--- src/rtl/uart_pkg.sv ---
// Shared UART constants for the TX and RX blocks: FSM state indices,
// one-hot state encodings, data width and line levels for start/stop bits.
package uart_pkg;

  localparam int UART_DATA_BITS = 8;

  // One-hot bit positions of the receiver FSM.
  localparam int ST_IDLE      = 0;
  localparam int ST_START     = 1;
  localparam int ST_DATA      = 2;
  localparam int ST_STOP      = 3;
  localparam int ST_WAIT_IDLE = 4;
  localparam int NUM_STATES   = 5;

  localparam logic [NUM_STATES-1:0] S_IDLE      = 5'b00001;
  localparam logic [NUM_STATES-1:0] S_START     = 5'b00010;
  localparam logic [NUM_STATES-1:0] S_DATA      = 5'b00100;
  localparam logic [NUM_STATES-1:0] S_STOP      = 5'b01000;
  localparam logic [NUM_STATES-1:0] S_WAIT_IDLE = 5'b10000;

  localparam logic START_BIT_LVL = 1'b0;
  localparam logic STOP_BIT_LVL  = 1'b1;

endpackage

--- src/rtl/uart_rx_filter.sv ---
// RXD front end: 2-flop synchronizer, optionally followed by a 2-of-3
// majority vote over the last three synchronized samples.
// Build option: UART_RX_MAJORITY_EN enables the majority filter.
module uart_rx_filter (
  input  logic clk,
  input  logic sync_reset,
  input  logic rxd,
  output logic line
);

  logic sync1_q, sync1_d;
  logic sync2_q, sync2_d;

  // Synchronizer next-state: plain shift of the async line.
  always_comb begin
    sync1_d = rxd;
    sync2_d = sync1_q;
  end

  // Synchronizer flops; reset to the idle (high) line level.
  always_ff @(posedge clk) begin
    if (sync_reset) begin
      sync1_q <= 1'b1;
      sync2_q <= 1'b1;
    end else begin
      sync1_q <= sync1_d;
      sync2_q <= sync2_d;
    end
  end

`ifdef UART_RX_MAJORITY_EN
  logic hist1_q, hist1_d;
  logic hist2_q, hist2_d;

  // History of the two previous synchronized samples.
  always_comb begin
    hist1_d = sync2_q;
    hist2_d = hist1_q;
  end

  // History flops; all ones so the filter starts at idle level.
  always_ff @(posedge clk) begin
    if (sync_reset) begin
      hist1_q <= 1'b1;
      hist2_q <= 1'b1;
    end else begin
      hist1_q <= hist1_d;
      hist2_q <= hist2_d;
    end
  end

  // 2-of-3 vote: a single-cycle glitch never wins.
  always_comb begin
    line = (sync2_q & hist1_q) | (sync2_q & hist2_q) | (hist1_q & hist2_q);
  end
`else
  // No filter: the receiver sees the second synchronizer flop directly.
  always_comb begin
    line = sync2_q;
  end
`endif

endmodule

--- src/rtl/uart_rx.sv ---
// 8N1 UART receiver. Start edge is qualified at half a bit, each data bit
// and the stop bit are sampled at bit centres by a reloading down-counter.
// Build option: UART_RX_MAJORITY_EN selects the majority-vote RXD filter.
module uart_rx
  import uart_pkg::*;
#(
  parameter int BAUD_PERIOD_BITS = 16
) (
  input  logic                        clk,
  input  logic                        sync_reset,
  input  logic                        enable_RX,
  input  logic [BAUD_PERIOD_BITS-1:0] baud_rate_period_m1,
  input  logic                        RXD,
  output logic [7:0]                  SBUF_out,
  output logic                        rx_valid,
  output logic                        frame_error,
  output logic                        rx_active
);

  localparam logic [BAUD_PERIOD_BITS-1:0] CNT_ONE = 1;

  logic                        line;
  logic                        expiry;
  logic [NUM_STATES-1:0]       state_q, state_d;
  logic [BAUD_PERIOD_BITS-1:0] cnt_q, cnt_d;
  logic [2:0]                  idx_q, idx_d;
  logic [UART_DATA_BITS-1:0]   shift_q, shift_d;
  logic [UART_DATA_BITS-1:0]   sbuf_q, sbuf_d;
  logic                        rx_valid_q, rx_valid_d;
  logic                        frame_error_q, frame_error_d;

  uart_rx_filter u_filter (
    .clk        (clk),
    .sync_reset (sync_reset),
    .rxd        (RXD),
    .line       (line)
  );

  // FSM, bit timer and shifter next-state logic.
  always_comb begin
    state_d       = state_q;
    cnt_d         = cnt_q;
    idx_d         = idx_q;
    shift_d       = shift_q;
    sbuf_d        = sbuf_q;
    rx_valid_d    = 1'b0;
    frame_error_d = 1'b0;
    expiry        = (cnt_q == '0);

    case (1'b1)
      state_q[ST_IDLE]: begin
        // enable_RX only gates the start of a frame, never aborts one.
        if (enable_RX && line == START_BIT_LVL) begin
          state_d = S_START;
          cnt_d   = baud_rate_period_m1 >> 1;
        end
      end
      state_q[ST_START]: begin
        if (expiry) begin
          if (line == START_BIT_LVL) begin
            state_d = S_DATA;
            cnt_d   = baud_rate_period_m1;
            idx_d   = 3'd0;
          end else begin
            state_d = S_IDLE;  // too short to be a start bit
          end
        end else begin
          cnt_d = cnt_q - CNT_ONE;
        end
      end
      state_q[ST_DATA]: begin
        if (expiry) begin
          shift_d = {line, shift_q[UART_DATA_BITS-1:1]};  // LSB first
          idx_d   = idx_q + 3'd1;
          cnt_d   = baud_rate_period_m1;
          if (idx_q == 3'd7) state_d = S_STOP;
        end else begin
          cnt_d = cnt_q - CNT_ONE;
        end
      end
      state_q[ST_STOP]: begin
        if (expiry) begin
          if (line == STOP_BIT_LVL) begin
            sbuf_d     = shift_q;
            rx_valid_d = 1'b1;
            state_d    = S_IDLE;
          end else begin
            frame_error_d = 1'b1;
            state_d       = S_WAIT_IDLE;
          end
        end else begin
          cnt_d = cnt_q - CNT_ONE;
        end
      end
      state_q[ST_WAIT_IDLE]: begin
        // Hold off until the line recovers so a break is not a new start.
        if (line == STOP_BIT_LVL) state_d = S_IDLE;
      end
      default: state_d = S_IDLE;
    endcase
  end

  // State registers; reset discards any partial frame.
  always_ff @(posedge clk) begin
    if (sync_reset) begin
      state_q       <= S_IDLE;
      cnt_q         <= '0;
      idx_q         <= '0;
      shift_q       <= '0;
      sbuf_q        <= '0;
      rx_valid_q    <= 1'b0;
      frame_error_q <= 1'b0;
    end else begin
      state_q       <= state_d;
      cnt_q         <= cnt_d;
      idx_q         <= idx_d;
      shift_q       <= shift_d;
      sbuf_q        <= sbuf_d;
      rx_valid_q    <= rx_valid_d;
      frame_error_q <= frame_error_d;
    end
  end

  // Output mapping.
  always_comb begin
    SBUF_out    = sbuf_q;
    rx_valid    = rx_valid_q;
    frame_error = frame_error_q;
    rx_active   = ~state_q[ST_IDLE];
  end

endmodule

--- config.mk ---
export PLATFORM = asap7
export DESIGN_NAME = uart_rx
export DESIGN_NICKNAME = d
export VERILOG_FILES = /design/src/rtl/uart_pkg.sv /design/src/rtl/uart_rx_filter.sv /design/src/rtl/uart_rx.sv
export SDC_FILE = /design/constraint.sdc
export NUM_CORES = 1
export LEC_CHECK = 0
export ABC_AREA = 1
export BUFFER_PORTS_ARGS = -buffer_cell BUFx2_ASAP7_75t_R
export CAP_MARGIN = 30
export CELL_PAD_IN_SITES_DETAIL_PLACEMENT = 0
export CELL_PAD_IN_SITES_GLOBAL_PLACEMENT = 1
export CORE_ASPECT_RATIO = 0.9
export CORE_MARGIN = 1
export CORE_UTILIZATION = 30
export CORNER = TC
export CTS_CLUSTER_SIZE = 20
export DETAILED_ROUTE_END_ITERATION = 6
export PLACE_DENSITY_LB_ADDON = 0.3
export SLEW_MARGIN = 30
export SYNTH_ARGS = -nofsm -noshare
export SYNTH_HDL_FRONTEND = slang
export SYNTH_SLANG_ARGS = --single-unit
--- constraint.sdc ---
# times in ps, capacitances in fF
create_clock -name clk -period 694 [get_ports clk]
set_input_delay 34.7 -clock clk [delete_from_list [all_inputs] [get_ports clk]]
set_output_delay 34.7 -clock clk [all_outputs]
set_load 5 [all_outputs]
Yosys cells after proc, flatten, opt, wreduce, memory -nomap -nowiden. Index checks and enable logic that the tools add are counted.

Bits of input ports: 20. Logic and storage cells: 72. Memory bits (writable): 0. Bits in read-only memories: 0. Bits in latches: 0. Flip-flop bits (word level): 44. Memories kept: 0.

Reduce and logical (&&, ||, !) cells: 12. Equality and inequality tests: 11. Divide/modulo/power cells: 0. Mux-type cells: 28. $add $sub $neg: 2. $lt $le $gt $ge: 0. Multipliers: 0. Shift operators: 0. Bitwise operators: 6.

Operators by type and width (number): 16-bit 2-to-1 mux (9); 5-bit 2-to-1 mux (11); 3-bit 2-to-1 mux (6); 16-bit zero test (1); 16-bit by 1-bit subtractor with 16-bit output (second input constant) (1); 4-bit AND reduction (3); 5-bit AND reduction (2); 3-bit != test (second input constant) (3); 2-bit != test (second input constant) (3); 1-bit inverter (6); 6-bit AND reduction (1); 6-bit OR reduction (1); 4-bit by 1-bit != test with 1-bit output (second input constant) (1); 4-bit by 3-bit != test with 1-bit output (second input constant) (1); 4-bit != test (second input constant) (1); 4-bit nonzero test (1); 3-bit by 1-bit adder with 3-bit output (second input constant) (1); 3-bit equality test (second input constant) (1); 1-bit 2-to-1 mux (2); 2-bit by 1-bit != test with 1-bit output (second input constant) (1); 2-bit AND reduction (1); 2-bit nonzero test (1); 1-bit logical AND (1).

Logic depth before layout (Yosys ltp). Gate-level depths: netlist of run 1.

Depth in word-level cells: 6. Depth in mapped cells: 10.

Hierarchy. Synthesis of run 1 repeated with hierarchy kept, for this count alone.

Cell total of the unflattened synthesis: 354. Area total of the unflattened synthesis: 43.900 um2.

By module, submodules not included: uart_rx (cells an instance 347, area each 42.880 um2, seq. area each 12.247 um2, times used 1); uart_rx_filter (cells an instance 7, area each 1.021 um2, seq. area each 0.583 um2, times used 1).

Least setup slack after synthesis of run 1. No wires, ideal clock.

Path kind: register to register. Start point: register state_q[0]. End point: register cnt_q[0]. Arrival: 273.1 ps. Clock period less this slack: 293.9 ps. Path slack: 400.1 ps. Data required time: 673.2 ps. Cell stages (with the launch flop): 10. Path through: DFFHQNx1 -> BUFx2 -> INVx2 -> OA21x2 -> AO21x1 -> OAI21x1 -> NAND2x1 -> BUFx3 -> AO21x1 -> AOI21x1.

Cells in the longest elaborated chain, start to end: 2. Elaborated cells on any way between the ends: 6.

RTL lines: start: declaration (RTL line uart_rx.sv:24) `logic [NUM_STATES-1:0] state_q, state_d;`; start signal: assignment (RTL line uart_rx.sv:114) `state_q <= state_d;`; 4-bit != test (no source line), or another cell as far along; 4-bit AND reduction (no source line); end signal: assignment (RTL line uart_rx.sv:115) `cnt_q <= cnt_d;`; end: declaration (RTL line uart_rx.sv:25) `logic [BAUD_PERIOD_BITS-1:0] cnt_q, cnt_d;`.

Parallel ways exist; a longest one is shown, timed or not. A chain may end at the register's enable or synchronous reset.

Worst setup path in the final report of run 1.
Start point: register state_q[0]. End point: register cnt_q[13].

The elaborated chain is that of the path after synthesis.

==> results.sh, run 1 <==
export IMPL_outcome="finished, final reports clean"
export IMPL_slowest_delay_ps=89
export IMPL_syn_to_final_growth_pct=13.68
export IMPL_die_h_um=12.88
export IMPL_cp_required_ps=747
export IMPL_finalHoldViolations=0
export IMPL_grt_pass1_wl_mm=1.187
export IMPL_wl_m4_um=38
export IMPL_finalMaxSlewViolations=0
export IMPL_p_sw_w=0.0001848
export IMPL_synth_area_per_cell_um2=0.1209
export IMPL_arrival_ps=464
export IMPL_fmax_mhz=2437
export IMPL_worst_setup_path_type="register to register"
export IMPL_power_frac_clock_pct=17.1
export IMPL_synthFlopType="DFFHQNx1"
export IMPL_yosys_warnings=1
export IMPL_start_util_pct=31.09
export IMPL_grt_usage_pct=5.208
export IMPL_cts_tree="built"
export IMPL_post_cts_setup_buffers=0
export IMPL_ios=31
export IMPL_wl_m3_um=353
export IMPL_clock_latency_ps=59
export IMPL_regArea_um2=12.83
export IMPL_r2r_end="cnt_q[13]"
export IMPL_rsz0062_at_grt="no"
export IMPL_multiInputGateArea_um2=23.43
export IMPL_cp_start_kind="register"
export IMPL_reg2reg_setup_slack_ps=284
export IMPL_final_cells=435
export IMPL_cts_root_buf="BUFx4"
export IMPL_leakagePower_nw=37.80
export IMPL_cts_max_level=2
export IMPL_ys_seq_elements=44
export IMPL_cpMostUsedCell="OAI21x1"
export IMPL_worst_path_buf_inv=2
export IMPL_sw_frac_of_total_pct=44.18
export IMPL_io_buffers=30
export IMPL_die_area_um2=181.3
export IMPL_synth_cell_type_count=28
export IMPL_critPathLaunch="state_q[0]"
export IMPL_drv_cap=0
export IMPL_fin_crit_sh_pct=59.13
export IMPL_cts_buffer_depth=2
export IMPL_synth_nets=346
export IMPL_overflow=0
export IMPL_wl_m2_um=329
export IMPL_first_pass_iters=2
export IMPL_grt_pass1_vias=2539
export IMPL_async_flop_share_pct=0
export IMPL_insertedDiodeCount=0
export IMPL_cts_num_sinks=44
export IMPL_syn_inst=326
export IMPL_slew_headroom_pct=43.95
export IMPL_dp_cells=421
export IMPL_hold_buffers=6
export IMPL_gp_congestion=0.5057
export IMPL_setup_viol=0
export IMPL_dieWidth_um=14.08
export IMPL_syn_area_um2=39.42
export IMPL_wirelength_um=748
export IMPL_fin_crit_ps=410.4
export IMPL_pre_cts_ws_ps=286.2
export IMPL_vias=2680
export IMPL_tns_ps=0
export IMPL_end_kind="register"
export IMPL_design_core_area_um2=126.8
export IMPL_cp_endpoint="cnt_q[13]"
export IMPL_finalClockSkew_ps=3.622
export IMPL_combPwrFrac_pct=55.5
export IMPL_grt_start_max_net_pins=31
export IMPL_clkTransAtPathRegs_ps=27
export IMPL_powerDensity_mw_per_mm2=9334
export IMPL_cp_cell_sequence="BUFx3, INVx2, OA21x2, AO21x1, OAI21x1, NAND2x1, NOR2x1, OAI21x1, AOI21x1"
export IMPL_ys_seq_area_share_pct=32.54
export IMPL_min_path_type="input pin to register"
export IMPL_nets=376
export IMPL_route_detailed_drc=0
export IMPL_hpwl_um=528.7
export IMPL_drt_antenna_violating_nets=0
export IMPL_rows=39
export IMPL_drtIter0Drc=13
export IMPL_detail_route_wl_per_cell_um=1.720
export IMPL_r2r_start="state_q[0]"
export IMPL_cpLargestDelayFamily="simple AND/OR/NAND/NOR gates"
export IMPL_internal_power_w=0.0002335
export IMPL_num_fill_cells=636
export IMPL_worst_pin_slew_ps=179.4
export IMPL_post_cts_resized=0
export IMPL_rr_worst_depth=9
export IMPL_ir_drop_v=0.002886
export IMPL_viasPerCell=6.161
export IMPL_layout_setup_ws_ps=283.6
export IMPL_seqPwrFrac_pct=27.4
export IMPL_path_depth=9
export IMPL_critPathMaxFanout=26
export IMPL_drive_above_1_share_pct=28.57
export IMPL_cts_buffers=5
export IMPL_cp_slowest_cell="NAND2x1"
## synth_stat cells, drive strengths merged (3+ instances only)
cell type  count  area [µm²]
AOI21         42       4.899
AND2           8      0.6998
OA21          21       2.143
AO21          22       1.925
OAI21         12       1.400
OR2            3      0.2624
BUF           14       1.094
XOR2           6      0.9623
DFFHQN        44       12.83
NAND2         37       3.470
NOR3           3      0.4811
OA211          9       1.050
INV           47       2.070
NAND3          6      0.9623
AND3           8      0.7144
AOI22          3      0.4374
NOR2          33       3.003
## worst reg2reg max path, stage by stage (launching register included)
cell and delay [ps]:
DFFHQNx1 52, BUFx3 49, INVx2 73, OA21x2 41, AO21x1 20, OAI21x1 17
NAND2x1 89, NOR2x1 38, OAI21x1 15, AOI21x1 13
## layout make-up
class,instances,area share (%)
Multi-Input combinational cell,221,52.28
Inverter,47,4.619
Clock buffer,8,3.351
Tap cell,78,5.075
Timing Repair Buffer,37,6.051
Sequential cell,44,28.63
## cells by family (layout without fill, tap and decap cells)
kind of cell              count (synthesis)  in the layout  synth area share (%)
and+or+nand+nor                         103            103                 25.59
AOI/OAI and AO/OA                       110            110                 30.58
xor gates and xnor gates                  8              8                 3.254
buffers and inverters                    61             92                 8.025
DFF                                      44             44                 32.54
## placed cells by master (no fill, tap or decap), drive strengths merged
cell type  count
OA21          21
AND4           1
OR3            2
OAI21         12
DFFHQN        44
BUF           45
OR2            3
NOR3           3
AOI22          3
INV           47
OR4            1
XOR2           6
AOI221         1
AO21          22
OA211          9
AND3           8
XNOR2          2
NOR2          33
AND5           1
AOI21         42
NAND3          6
NAND2         37
AND2           8
## how the worst min path moves through the flow
| stage | start | to | slack, ps | cells past startpoint |
|---|---|---|---|---|
| after floorplan | baud_rate_period_m1[6] | cnt_q[5] | 42 | 2 |
| after CTS | baud_rate_period_m1[3] | cnt_q[2] | 8 | 5 |
| final | baud_rate_period_m1[3] | cnt_q[2] | 10 | 5 |
| after global placement | u_filter.sync1_q | u_filter.line | 46 | 1 |
| after detailed placement | u_filter.sync1_q | u_filter.line | 46 | 1 |
| after global routing | baud_rate_period_m1[11] | cnt_q[11] | 8 | 4 |
## sequential cells by signal (all words and copies together), names as in the netlist
register and cells:
shift_q 8, state_q 5, u_filter.line 1, cnt_q 16
SBUF_out 8, u_filter.sync1_q 1, idx_q 3, rx_valid 1
frame_error 1
## per-stage QoR
| stage | util [%] | area [µm²] | hold WS [ps] | total power [W] |
|---|---|---|---|---|
| 3_3_place_gp | 33.82 | 42.88 | 46.13 | 0.0003504 |
| 3_5_place_dp | 33.82 | 42.88 | 46.08 | 0.0003510 |
| 5_1_grt | 35.35 | 44.82 | 7.652 | 0.0004359 |
| 6_report | 35.35 | 44.82 | 10.30 | 0.0004183 |
| 2_1_floorplan | - | 39.42 | 42.07 | 0.0003310 |
| 4_1_cts | 35.35 | 44.82 | 8.293 | 0.0004209 |
## power by group through the flow
stage	combinational (W)	clock (W)	sequential [W]
finish	0.000232	0.0000714	0.000115
global route	0.000245	0.0000750	0.000116
global placement	0.000232	0	0.000119
floorplan	0.000214	0	0.000117
detailed placement	0.000233	0	0.000118
CTS	0.000234	0.0000725	0.000115
## routing by layer
metal / GRT usage (%) / share of wire (%) / up-vias
M3: 9.843 / 47 / 92
M5: 1.870 / 3.5 / 0
M6: 0 / 0 / 0
M1: - / - / 1126
M4: 1.374 / 5.1 / 22
M7: 0 / 0 / -
M2: 12.41 / 44 / 1440
(Power assumes the default switching activity.)
==> inputs of run 2 (changes only) <==
clock period = 430 ps   (was 694 ps; I/O delays follow)
==> results.sh, run 2 (synthesized netlist as in run 1, its figures left out) <==
export IMPL_detail_route_wl_per_cell_um=1.629
export IMPL_nets=388
export IMPL_ir_drop_v=0.003632
export IMPL_end_kind="register"
export IMPL_holdPathStages=4
export IMPL_first_pass_iters=3
export IMPL_cp_slowest_cell="DFFHQNx1"
export IMPL_arrival_ps=406
export IMPL_design_core_area_um2=126.8
export IMPL_largest_register_ffs=16
export IMPL_ios=31
export IMPL_io_buffers=30
export IMPL_wl_m2_um=334
export IMPL_slowest_delay_ps=73
export IMPL_drive_above_1_share_pct=30.89
export IMPL_path_depth=10
export IMPL_leakagePower_nw=38.48
export IMPL_die_area_um2=181.3
export IMPL_fin_crit_sh_pct=83.16
export IMPL_route_detailed_drc=0
export IMPL_seqPwrFrac_pct=28.0
export IMPL_cp_required_ps=478
export IMPL_worst_setup_path_type="register to register"
export IMPL_viasPerCell=6.034
export IMPL_wl_m4_um=38
export IMPL_cts_root_buf="BUFx4"
export IMPL_cpLargestDelayFamily="simple AND/OR/NAND/NOR gates"
export IMPL_die_h_um=12.88
export IMPL_drt_antenna_violating_nets=0
export IMPL_grt_pass1_vias=2546
export IMPL_vias=2697
export IMPL_cp_cell_sequence="NAND2x2, NOR2x2, NAND2x2, NOR2x2, OAI21x1, NAND2x1, BUFx6f, AO21x1, AOI21x1, BUFx2"
export IMPL_cp_start_kind="register"
export IMPL_sw_frac_of_total_pct=45.66
export IMPL_cts_buffers=5
export IMPL_clock_latency_ps=59
export IMPL_rr_worst_depth=10
export IMPL_finalMaxSlewViolations=0
export IMPL_finalHoldViolations=0
export IMPL_start_util_pct=31.09
export IMPL_worst_pin_slew_ps=109.8
export IMPL_powerDensity_mw_per_mm2=14520
export IMPL_final_cells=447
export IMPL_layout_common_cells="INVx1 (46), DFFHQNx1 (44), BUFx2 (44), AOI21x1 (42), NAND2x1 (33)"
export IMPL_insertedDiodeCount=0
export IMPL_post_cts_setup_buffers=0
export IMPL_wl_m3_um=334
export IMPL_gp_congestion=0.5102
export IMPL_cts_num_sinks=44
export IMPL_hold_buffers=13
export IMPL_regMostFlops="cnt_q"
export IMPL_worst_path_buf_inv=2
export IMPL_overflow=0
export IMPL_tns_ps=0
export IMPL_drtIter0Drc=27
export IMPL_setup_viol=0
export IMPL_finalClockSkew_ps=4.312
export IMPL_critPathMaxFanout=11
export IMPL_p_sw_w=0.0003014
export IMPL_syn_to_final_growth_pct=15.27
export IMPL_slew_headroom_pct=65.70
export IMPL_post_cts_resized=0
export IMPL_grt_usage_pct=5.080
export IMPL_final_common_cell="INVx1"
export IMPL_fin_crit_ps=357.6
export IMPL_drv_cap=0
export IMPL_internal_power_w=0.0003586
export IMPL_rows=39
export IMPL_wirelength_um=728
export IMPL_clkTransAtPathRegs_ps=28
export IMPL_grt_pass1_wl_mm=1.191
export IMPL_dieWidth_um=14.08
export IMPL_cts_max_level=2
export IMPL_fmax_mhz=2797
export IMPL_min_path_type="input pin to register"
export IMPL_grt_start_max_net_pins=30
export IMPL_dp_cells=425
export IMPL_outcome="finished, final reports clean"
export IMPL_cts_tree="built"
export IMPL_rsz0062_at_grt="no"
export IMPL_cts_buffer_depth=2
export IMPL_power_frac_clock_pct=13.9
export IMPL_combPwrFrac_pct=58.1
export IMPL_hpwl_um=542.4
## run 2: cell types whose count changed in the layout (fill, tap and decap cells not counted), sizes merged
cell / before / now
BUF: 45 / 55
INV: 47 / 49
## run 2: power groups by stage
stage                     clock (W)  combinational, W  sequential (W)
after floorplan                   0          0.000346        0.000188
after global placement            0          0.000383        0.000191
after CTS                 0.0000936          0.000385        0.000185
after detailed placement          0          0.000381        0.000191
final                     0.0000916          0.000383        0.000185
after global routing      0.0000969          0.000405        0.000187
## run 2: area by class of cell
type | instances | area [µm²]
Clock buffer | 6 | 0.9477
Clock inverter | 2 | 0.1895
Fill cell | 640 | 81.36
Inverter | 47 | 2.070
Multi-Input combinational cell | 221 | 23.43
Sequential cell | 44 | 12.83
Tap cell | 78 | 2.274
Timing Repair Buffer | 49 | 3.703
## run 2: path summary, 6_finish.rpt
kind | from | end | slack (ps)
worst min register to register | u_filter.sync1_q | u_filter.line | 45
worst max-delay path | cnt_q[0] | cnt_q[11] | 72
worst min-delay path | baud_rate_period_m1[10] | cnt_q[9] | 1
worst max register to register | cnt_q[0] | cnt_q[11] | 72
## run 2: metrics by stage
step | total power [W] | area [µm²] | worst slack (ps) | util, % | hold slack (ps)
floorplan | 0.0005342 | 39.42 | 136.1 | - | 28.87
global placement | 0.0005736 | 43.29 | 97.91 | 34.14 | 46.13
detailed placement | 0.0005721 | 43.29 | 89.91 | 34.14 | 46.37
CTS | 0.0006639 | 45.37 | 76.43 | 35.78 | 0.07509
global route | 0.0006888 | 45.45 | 53.47 | 35.84 | 0.09712
finish | 0.0006600 | 45.45 | 72.42 | 35.84 | 1.187
## run 2: tightest hold or removal path, cell delays in order
cell,delay (ps)
BUFx2,16
AND2x2,20
AOI21x1,9
AOI21x1,9
## run 2: layer usage
metal | share of wire (%) | track usage [%] | vias up
M7 | 0 | 0 | -
M6 | 0 | 0 | 0
M5 | 2.6 | 1.432 | 0
M4 | 5.2 | 1.351 | 23
M3 | 46 | 9.502 | 81
M2 | 46 | 12.56 | 1443
M1 | - | - | 1150
==> inputs of run 3 (changes only) <==
clock period = 310 ps   (was 430 ps; I/O delays follow)
==> results.sh, run 3 (synthesized netlist as in run 1, its figures left out) <==
export IMPL_detail_route_wl_per_cell_um=1.574
export IMPL_final_common_cell="BUFx2"
export IMPL_largest_register_ffs=16
export IMPL_sw_frac_of_total_pct=43.97
export IMPL_cts_buffers=5
export IMPL_overflow=0
export IMPL_ir_drop_v=0.005152
export IMPL_gp_congestion=0.5272
export IMPL_drtIter0Drc=29
export IMPL_clkTransAtPathRegs_ps=28
export IMPL_seqPwrFrac_pct=25.8
export IMPL_vias=2812
export IMPL_layout_common_cells="BUFx2 (56), INVx1 (46), DFFHQNx1 (44), AOI21x1 (42), NAND2x1 (33)"
export IMPL_cp_start_kind="register"
export IMPL_drv_cap=0
export IMPL_cts_num_sinks=44
export IMPL_die_h_um=12.88
export IMPL_viasPerCell=5.958
export IMPL_grt_start_max_net_pins=30
export IMPL_regMostFlops="cnt_q"
export IMPL_cpLargestDelayFamily="simple AND/OR/NAND/NOR gates"
export IMPL_finalClockSkew_ps=4.371
export IMPL_cts_tree="built"
export IMPL_outcome="finished, final reports clean"
export IMPL_first_pass_iters=3
export IMPL_worst_path_buf_inv=1
export IMPL_syn_to_final_growth_pct=20.53
export IMPL_num_fill_cells=629
export IMPL_cp_cell_sequence="NAND2x2, NOR2x2, NAND2x2, NOR2x2, OAI21x1, NAND2x1, BUFx6f, AO21x1, AOI21x1"
export IMPL_fin_crit_ps=296.2
export IMPL_grt_pass1_wl_mm=1.205
export IMPL_start_util_pct=31.09
export IMPL_internal_power_w=0.0005451
export IMPL_route_detailed_drc=0
export IMPL_leakagePower_nw=41.12
export IMPL_clock_latency_ps=59
export IMPL_worst_pin_slew_ps=101.9
export IMPL_fmax_mhz=3376
export IMPL_wl_m2_um=355
export IMPL_cts_max_level=2
export IMPL_critPathMaxFanout=20
export IMPL_nets=413
export IMPL_tns_ps=0
export IMPL_min_path_type="input pin to register"
export IMPL_worst_setup_path_type="register to register"
export IMPL_finalHoldViolations=0
export IMPL_setup_viol=0
export IMPL_slew_headroom_pct=68.16
export IMPL_die_area_um2=181.3
export IMPL_finalMaxSlewViolations=0
export IMPL_grt_pass1_vias=2631
export IMPL_grt_usage_pct=5.094
export IMPL_cp_required_ps=357
export IMPL_whs_ps=1.970
export IMPL_fin_crit_sh_pct=95.54
export IMPL_dieWidth_um=14.08
export IMPL_slowest_delay_ps=71
export IMPL_p_sw_w=0.0004279
export IMPL_drive_above_1_share_pct=35.53
export IMPL_design_core_area_um2=126.8
export IMPL_rsz0062_at_grt="no"
export IMPL_powerDensity_mw_per_mm2=20480
export IMPL_power_frac_clock_pct=13.1
export IMPL_io_buffers=30
export IMPL_arrival_ps=343
export IMPL_ios=31
export IMPL_hpwl_um=541.2
export IMPL_cts_buffer_depth=2
export IMPL_cp_slowest_cell="DFFHQNx1"
export IMPL_cts_root_buf="BUFx4"
export IMPL_rows=39
export IMPL_insertedDiodeCount=0
export IMPL_drt_antenna_violating_nets=0
export IMPL_end_kind="register"
export IMPL_combPwrFrac_pct=61.1
export IMPL_wl_m3_um=324
export IMPL_wirelength_um=743
export IMPL_wl_m4_um=42
==> run 3: metrics by stage <==
| stage | total power (W) | cell area, µm² | setup WS, ps | std cells | utilization, % |
|---|---|---|---|---|---|
| 4_1_cts | 0.0009515 | 46.93 | 5.153 | 466 | 37.01 |
| 6_report | 0.0009730 | 47.52 | 13.83 | 472 | 37.47 |
| 3_5_place_dp | 0.0008150 | 43.81 | 2.560 | 431 | 34.55 |
| 3_3_place_gp | 0.0008166 | 43.81 | 7.359 | 431 | 34.55 |
| 2_1_floorplan | 0.0007410 | 39.42 | 16.13 | 326 | - |
| 5_1_grt | 0.001014 | 47.52 | 1.461 | 472 | 37.47 |
==> run 3: path summary, 6_finish.rpt <==
kind / startpoint / cells past startpoint / slack [ps] / end
worst max-delay path: cnt_q[1] / 9 / 14 / cnt_q[11]
worst min-delay path: enable_RX / 4 / 2 / state_q[1]
worst min register to register: u_filter.sync1_q / 1 / 45 / u_filter.line
worst max register to register: cnt_q[1] / 9 / 14 / cnt_q[11]
==> run 3: timing repair <==
action                     CTS  global route
setup endpoints to repair    1            10
pin swaps                    0             5
hold endpoints to repair    16             0
gates resized for setup      0             1
hold buffers                26             0
setup buffers                1             6
==> run 3: metal layers <==
metal  GRT usage, %  share of wire, %
M4            1.374               5.7
M2            12.95                48
M5            1.432               2.8
M7                0                 0
M3            9.195                44
M6                0                 0
==> run 3: area by class of cell <==
| type | count | area (µm²) | area share, % |
|---|---|---|---|
| clock inverter | 2 | 0.1895 | 0.3989 |
| sequential | 44 | 12.83 | 27.00 |
| multi-input combinational | 221 | 23.49 | 49.43 |
| tap | 78 | 2.274 | 4.787 |
| timing repair buffer | 74 | 5.715 | 12.03 |
| clock buffer | 6 | 0.9477 | 1.994 |
| inverter | 47 | 2.070 | 4.357 |
==> run 3: power groups by stage <==
| stage | logic [W] | registers (W) | clock network [W] |
|---|---|---|---|
| final | 0.000594 | 0.000251 | 0.000128 |
| after global placement | 0.000555 | 0.000262 | 0 |
| after global routing | 0.000625 | 0.000254 | 0.000135 |
| after floorplan | 0.000480 | 0.000261 | 0 |
| after CTS | 0.000569 | 0.000252 | 0.000131 |
| after detailed placement | 0.000554 | 0.000261 | 0 |
==> run 3: worst min-delay path, stage by stage <==
cell	delay, ps
BUFx2	15
INVx1	11
OR3x1	18
AOI221x1	15
